File: src/rtl/aes_pkg.sv
// Shared definitions for the AES-128 round controller: FSM state encoding,
// round count and the key-expansion round-constant table.
// No ports; imported by aes_rcon_rom and aes_round_ctrl.
package aes_pkg;

  typedef enum logic [1:0] {
    ST_IDLE  = 2'd0,
    ST_ROUND = 2'd1,
    ST_FINAL = 2'd2,
    ST_DONE  = 2'd3
  } aes_state_t;

  localparam int NUM_ROUNDS_AES128 = 10;

  // Round constants for rounds 1..10, entry 0 belongs to round 1.
  localparam logic [7:0] RCON_TABLE [0:9] = '{
    8'h01, 8'h02, 8'h04, 8'h08, 8'h10,
    8'h20, 8'h40, 8'h80, 8'h1B, 8'h36
  };

endpackage

File: src/rtl/aes_rcon_rom.sv
// Purely combinational round-constant lookup.
// Ports: idx (round number 0..15) in, rcon (8-bit constant) out;
//        rounds 1..10 map to the table, every other index gives 8'h00.
module aes_rcon_rom
  import aes_pkg::*;
(
  input  logic [3:0] idx,
  output logic [7:0] rcon
);

  always_comb begin
    rcon = 8'h00;
    if (idx >= 4'd1 && idx <= 4'd10) begin
      rcon = RCON_TABLE[idx - 4'd1];
    end
  end

endmodule

File: src/rtl/aes_round_ctrl.sv
// AES-128 round sequencer: drives load/select strobes for an external
// state/round-key datapath; one block takes 11 load cycles, out_valid on cycle 11.
// Ports: clk, rst_n (async active-low), in_valid/in_ready, out_valid/out_ready,
//        state_load, key_load, sel_init, sel_mix, round_idx, rcon, busy.
// Optional abort input when AES_ROUND_CTRL_ABORT_EN is defined.
module aes_round_ctrl
  import aes_pkg::*;
#(
  parameter int NUM_ROUNDS = NUM_ROUNDS_AES128
) (
  input  logic       clk,
  input  logic       rst_n,
`ifdef AES_ROUND_CTRL_ABORT_EN
  input  logic       abort,
`endif
  input  logic       in_valid,
  output logic       in_ready,
  output logic       out_valid,
  input  logic       out_ready,
  output logic       state_load,
  output logic       key_load,
  output logic       sel_init,
  output logic       sel_mix,
  output logic [3:0] round_idx,
  output logic [7:0] rcon,
  output logic       busy
);

  // Last round that still uses MixColumns; the following cycle is FINAL.
  localparam logic [3:0] LAST_MIX_ROUND = 4'(NUM_ROUNDS - 1);

  aes_state_t state, state_nxt;
  logic [3:0] round_nxt;

  always_ff @(posedge clk or negedge rst_n) begin
    if (!rst_n) begin
      state     <= ST_IDLE;
      round_idx <= 4'd0;
    end else begin
      state     <= state_nxt;
      round_idx <= round_nxt;
    end
  end

  always_comb begin
    state_nxt  = state;
    round_nxt  = round_idx;
    in_ready   = 1'b0;
    out_valid  = 1'b0;
    state_load = 1'b0;
    key_load   = 1'b0;
    sel_init   = 1'b0;
    sel_mix    = 1'b0;
    busy       = 1'b1;

    unique case (state)
      ST_IDLE: begin
        busy      = 1'b0;
        round_nxt = 4'd0;
        // Gating with rst_n keeps every strobe low while reset is held,
        // even though the async reset already parks the FSM in IDLE.
        in_ready  = rst_n;
        if (in_valid && rst_n) begin
          sel_init   = 1'b1;
          state_load = 1'b1;
          key_load   = 1'b1;
          state_nxt  = ST_ROUND;
          round_nxt  = 4'd1;
        end
      end
      ST_ROUND: begin
        state_load = 1'b1;
        key_load   = 1'b1;
        sel_mix    = 1'b1;
        round_nxt  = round_idx + 4'd1;
        if (round_idx == LAST_MIX_ROUND) begin
          state_nxt = ST_FINAL;
        end
      end
      ST_FINAL: begin
        state_load = 1'b1;
        key_load   = 1'b1;
        state_nxt  = ST_DONE;
        round_nxt  = 4'd0;
      end
      ST_DONE: begin
        out_valid = 1'b1;
        if (out_ready) begin
          state_nxt = ST_IDLE;
        end
      end
      default: begin
        state_nxt = ST_IDLE;
        round_nxt = 4'd0;
      end
    endcase

`ifdef AES_ROUND_CTRL_ABORT_EN
    // Abort drops the block: no strobes this cycle, and out_valid is
    // withdrawn so a consumer cannot take a discarded result.
    if (abort && state != ST_IDLE) begin
      state_load = 1'b0;
      key_load   = 1'b0;
      sel_mix    = 1'b0;
      out_valid  = 1'b0;
      state_nxt  = ST_IDLE;
      round_nxt  = 4'd0;
    end
`endif
  end

  aes_rcon_rom u_rcon (
    .idx  (round_idx),
    .rcon (rcon)
  );

endmodule

File: config.mk
export PLATFORM = ihp-sg13g2
export DESIGN_NAME = aes_round_ctrl
export DESIGN_NICKNAME = d
export VERILOG_FILES = /design/src/rtl/aes_pkg.sv /design/src/rtl/aes_rcon_rom.sv /design/src/rtl/aes_round_ctrl.sv
export SDC_FILE = /design/constraint.sdc
export NUM_CORES = 1
export LEC_CHECK = 0
export ABC_AREA = 1
export CAP_MARGIN = 20
export CORE_AREA = 18 18 81 84
export CTS_CLUSTER_DIAMETER = 100
export DETAILED_ROUTE_END_ITERATION = 8
export DIE_AREA = 0 0 99 102
export DONT_BUFFER_PORTS = 1
export HOLD_SLACK_MARGIN = 0.15
export SLEW_MARGIN = 25
export SYNTH_ARGS = -nofsm -noshare
export SYNTH_HDL_FRONTEND = slang
export SYNTH_HIERARCHICAL = 1
export SYNTH_SLANG_ARGS = --single-unit
File: constraint.sdc
create_clock -name clk -period 0.9 [get_ports clk]
set_input_delay 0.045 -clock clk [delete_from_list [all_inputs] [get_ports clk]]
set_output_delay 0.045 -clock clk [all_outputs]
set_load 0.02 [all_outputs]
==> results.md, run 1 <==
- Final Critical Period: 0.865 ns
- Clk pin slew, worst setup/hold paths: 0.04 ns
- Final setup fails: 0
- Actual slew at the worst max-slew pin: 0.204 ns
- GP Congestion: 0.536
- Filler Cell Count: 286
- DP Cell Count: 95
- Complex-gate fraction of the synthesized area: 12.4%
- Status: complete, but fails checks
- Initial antenna violation count: 0
- Max VDD drop: 8780 uV
- Htree depth: 1
- Worst EP arrival: 0.82 ns
- Largest net degree at the start of global routing: 9
- Pre-antenna DRT Iters: 4
- Share of layout cells above drive strength 1: 37.4%
- Worst min path class: primary input to async pin
- Cell Area, Placed: 0.00105 sq mm
- CTS tree: done
- First DRT Iteration DRCs: 49
- Ys Warns: 4
- Die area: 0.0101 sq mm
- TritonCTS Buffers: 3
- Average wire per standard cell: 20.1 um
- Number of global-route vias before repair: 577
- Mux share of post-synthesis cell area: 0%
- Most common cell in the netlist: nand2_1
- Max-cap violations: 0
- Setup TNS: 0 ns
- Unrepaired setup endpoints after global routing: yes
- Area taken by multi-input logic gates: 559 sq um
- Die Ht: 102 um
- GR Util All Layers: 3.05%
- Dominant synthesized flop cell: dfrbpq_1
- Post-synthesis simple-gate area fraction: 44.5%
- Crit path buffers/inverters: 2
- Nets: 113
- Seq. cell area: 305 sq um
- Rel. slew slack: 91.8%
- Total length of routed Metal4 wires: 55 um
- Post-synth top cells: nand2_1, inv_1, a21oi_1
- Vias per inst: 5.34
- Startpoint Class: flip-flop
- FP Rows: 17
- CP max stage delay: 0.19 ns
- Antenna Cells: 0
- TritonCTS Sinks: 6
- DP Wirelength: 1720 um
- Setup CP Type: flip-flop to output pin
- Pins over their fanout limit: 0
- Cell Chain, Critical Path: buf_8 -> nor2_2 -> nand3_1 -> nand3_1 -> nor2_1 -> buf_2
- CTS Root Cell: buf_2
- Metal2 wire length: 1050 um
- DRT antenna net count: 0
- Worst path required time: 0.85 ns
- Deepest clock path buffer count: 2
- CP max stage cell: dfrbpq_2
- IO Port Bufs: 0
- Area Growth Syn to Fin: 32.5%
- Syn Nets: 83
- Synth Cell Area: 922 sq um
- First-pass GRT wire length: 3430 um
- Unique masters post-synth: 20
- Register area share after synthesis: 31.9%
- PwrDens: 1430 mW/mm^2
- Routed via count: 571
- Routed WL: 2150 um
- GRT overflow: 0
- Synth area leader: dfrbpq_1
- Tap cells: 0
- Failing checks: hold timing
- Syn_area_per_cell: 11.7 sq um
- Area of the core: 0.00401 sq mm
- Hold Slack: -0.00324 ns
- Metal3 WL post-DR: 1050 um
- CP dominant cell by count: nand3_1
- Starting density of the core: 23.0%
- DRC: 0
- # hold bufs at CTS: 2
- Boundary pin count: 23
- Period utilization: 96.2%
- Largest family of logic cells by synthesized area: simple AND/OR/NAND/NOR gates
- Delay-heaviest family, CP: simple AND/OR/NAND/NOR gates
- Final Non-Filler Cells: 107
- Count of final max-slew check failures: 0
- Register bit total from synthesis: 6
- Crit Path Max Fanout: 7
- Worst Clk Skew: 0.00260 ns
- Worst-Skew Late Latency: 0.14 ns
- Finished layout cell area: 0.00122 sq mm
- XOR/XNOR Fraction of Synth Area: 0%
- Syn Inst Count: 79
- Final hold viol count: 3
- Crit end category: output pin
- Leak Pwr: 177 nW
- Ranking of synthesized cells by area: dfrbpq_1, nand2_1, a21oi_1
- Max Freq: 1.16 GHz
- Tot Pwr: 1.74 mW
- DIE WIDTH: 99 um
- Synth top area share: 31.9%
==> state kept, by name, indices dropped and copies added, names as in the netlist <==
register and cells:
state 2, round_idx 4
==> repair_timing <==
item                                    CTS  global route
gates resized for setup                   6            12
endpoints found under the setup margin    2             7
gates cloned                              0             0
pin swaps                                 0             4
hold endpoints to repair                  9             8
setup buffers                             0             7
==> layout by cell type (no fill, tap or decap), types with 3 or more instances in the layout <==
cell,instances
inv_4,3
buf_2,8
nand2_2,7
inv_1,8
a21oi_1,4
a21oi_2,4
o21ai_1,4
nand3_1,6
dfrbpq_2,6
nor2_1,5
nor2_2,5
inv_2,3
nand2_1,14
buf_1,18
==> metal layers <==
layer	up-vias	share of wire [%]	track usage (%)
Metal1	310	-	-
Metal2	247	49	6.58
Metal3	14	49	5.65
Metal4	0	2.6	0
Metal5	-	0	0
==> logic make-up after synthesis <==
| kind of cell | count (synthesis) |
|---|---|
| AND/OR/NAND/NOR | 46 |
| buffers and inverters | 15 |
| AO/OA/AOI/OAI | 12 |
| flip-flops | 6 |
==> final timing paths <==
check,slack [ns],to,startpoint,cells after the start
setup / recovery,0.03,rcon[3],round_idx[0],6
hold / removal,-0.003,state[1],rst_n,0
setup reg to reg,0.12,round_idx[3],round_idx[0],6
hold reg to reg,0.35,round_idx[3],state[0],2
max in group asynchronous,0.88,round_idx[0],rst_n,0
min in group clk,0.12,round_idx[0],rst_n,3
==> final cells by class <==
class,count,area share [%]
multi-input combinational,58,45.8
sequential,6,25.0
timing repair buffer,26,19.0
inverter,14,8.02
clock buffer,3,2.23
==> stage by stage <==
| stage | worst slack, ns | utilization (%) |
|---|---|---|
| floorplan | 0.120 | - |
| global placement | 0.164 | 26.1 |
| detailed placement | 0.112 | 26.1 |
| CTS | 0.00371 | 28.1 |
| global route | -0.0194 | 30.5 |
| finish | 0.0346 | 30.5 |
==> power by group <==
group | internal, mW | switching, mW
Clock | 0.0654 | 0.0577
Combinational | 0.365 | 0.636
Sequential | 0.514 | 0.102
Power figures use the tool's default switching activity.
==> run 2: changes to the inputs <==
clock period = 0.8 ns   (was 0.9 ns; I/O delays follow)
==> results.md, run 2 (same netlist as run 1, synthesis figures left out) <==
- # hold bufs at CTS: 2 (unchanged)
- Commonest non-fill, non-tap cell in the layout: buf_2
- IO Port Bufs: 0 (unchanged)
- Number of global-route vias before repair: 585 (+1.4%)
- Die area: 0.0101 sq mm (unchanged)
- Grt Metal4 use: 0% (unchanged)
- Max reg flops: 4 (unchanged)
- CTS tree: done
- DP Cell Count: 96 (+1.1%)
- Area Growth Syn to Fin: 37.6%
- Top reg by flops: round_idx
- Worst Clk Skew: 0.00176 ns (-0.000842 ns)
- DRC: 0 (unchanged)
- Worst EP arrival: 0.76 ns (-0.06 ns)
- Final setup margin: -0.00313 ns (-0.0377 ns)
- Commonest non-fill, non-tap cells in the layout: buf_2, nand2_1, buf_1
- Total length of routed Metal4 wires: 44 um (-20%)
- Crit end category: output pin
- Status: complete, but fails checks
- Startpoint Class: flip-flop
- First-pass GRT wire length: 3740 um (+9.0%)
- Routed via count: 578 (+1.2%)
- Setup CP Type: flip-flop to output pin
- Pins over their fanout limit: 0 (unchanged)
- Rel. slew slack: 94.4% (+2.6 points)
- DIE WIDTH: 99 um (unchanged)
- Worst-Skew Late Latency: 0.14 ns (about the same)
- Worst min path class: primary input to async pin
- Failing checks: hold timing, setup timing
- Vias per inst: 5.25 (-1.5%)
- TritonCTS Sinks: 6 (unchanged)
- Unrepaired setup endpoints after global routing: yes
- Area of the core: 0.00401 sq mm (unchanged)
- Actual slew at the worst max-slew pin: 0.140 ns (-0.0645 ns)
- Final Non-Filler Cells: 110 (+2.8%)
- Grt Metal3 use: 5.46% (-0.19 points)
- FP Rows: 17 (unchanged)
- Final core occ: 31.6% (+1.2 points)
- Critical Path Start: round_idx[0]
- Max VDD drop: 9290 uV (+5.8%)
- Nets: 116 (+2.7%)
- Die Ht: 102 um (unchanged)
- Leak Pwr: 174 nW (-1.5%)
- CTS Root Cell: buf_2
- Period utilization: 100%
- PwrDens: 1600 mW/mm^2 (+12%)
- Hold Slack: -0.0115 ns (-0.00831 ns)
- DP Worst Slack: 0.0427 ns (-0.0697 ns)
- GR peak layer: Metal2
- Starting density of the core: 23.0% (unchanged)
- Global routing Metal2 resource utilization: 8.37% (+1.8 points)
- Average wire per standard cell: 21.1 um (+5.1%)
- Final setup fails: 2 (+2)
- Final hold viol count: 6 (+3)
- Tap cells: 0 (unchanged)
- GRT overflow: 0 (unchanged)
- Boundary pin count: 23 (unchanged)
- Biggest regs: round_idx: 4 flops, state: 2 flops
- Worst r2r src: round_idx[0]
- First DRT Iteration DRCs: 40 (-18%)
- Htree depth: 1 (unchanged)
- DRT antenna net count: 0 (unchanged)
- Share of layout cells above drive strength 1: 48.2% (+11 points)
- Antenna Cells: 0 (unchanged)
- DP Wirelength: 1760 um (+2.3%)
- Largest net degree at the start of global routing: 9 (unchanged)
- Max-cap violations: 0 (unchanged)
- Max Freq: 1.25 GHz
- GR Util All Layers: 3.39% (+0.34 points)
- Routed WL: 2320 um (+8.0%)
- Worst path required time: 0.76 ns (-0.09 ns)
- Pre-antenna DRT Iters: 4 (unchanged)
- TritonCTS Buffers: 3 (unchanged)
- GP Congestion: 0.535 (-0.22%)
- Metal2 wire length: 1220 um (+16%)
- Count of final max-slew check failures: 0 (unchanged)
- Setup TNS: -0.00435 ns (-0.00435 ns)
- Deepest clock path buffer count: 2 (unchanged)
- Tot Pwr: 2.03 mW (+17%)
- Metal3 WL post-DR: 1060 um (+1.1%)
- Crit Path Max Fanout: 6 (-1)
- Initial antenna violation count: 0 (unchanged)
- Clk pin slew, worst setup/hold paths: 0.04 ns (about the same)
- Final Critical Period: 0.803 ns
## run 2: cell types whose count changed in the layout (fill, tap and decap cells not counted), sizes merged
cell  previous run  this run
buf             27        30
## run 2: cell type report
type / count / area (sq um)
timing repair buffer: 29 / 259
fill: 292 / 2740
inverter: 14 / 99.8
multi-input combinational: 58 / 577
sequential: 6 / 305
clock buffer: 3 / 27.2
## run 2: worst paths after layout
kind / end / slack (ns) / cells past startpoint
setup reg to reg: round_idx[2] / 0.01 / 4
min in group clk: round_idx[0] / 0.10 / 3
setup / recovery: rcon[3] / -0.003 / 6
hold / removal: state[1] / -0.01 / 0
max in group asynchronous: round_idx[1] / 0.79 / 0
hold reg to reg: state[1] / 0.38 / 2
## run 2: metal layers
layer / vias to the layer above / part of all wire (%)
Metal5: - / 0
Metal4: 0 / 1.9
Metal3: 10 / 46
Metal2: 250 / 53
Metal1: 318 / -
## run 2: where the power goes
group          switching, mW  internal, mW
Sequential             0.110         0.578
Clock                 0.0718        0.0738
Combinational          0.749         0.449
Total                  0.931          1.10
## run 2: worst max-delay path, cell delays in order (launching register included)
cell and delay (ns):
dfrbpq_2 0.23, nand2_2 0.09, inv_1 0.05, nor2_2 0.03
a21oi_2 0.07, nor2_1 0.05, buf_2 0.10
## run 2: repair_timing
action	CTS	global route
gates resized for setup	17	9
endpoints found under the hold margin	9	8
endpoints found under the setup margin	11	17
setup buffers	6	3
pin swaps	3	2
gates cloned	0	0
## run 2: through the flow
step           hold slack (ns)  area, sq um
2_1_floorplan            0.137          922
3_3_place_gp             0.140         1070
3_5_place_dp             0.140         1070
4_1_cts                -0.0119         1220
5_1_grt                -0.0233         1270
6_report               -0.0115         1270
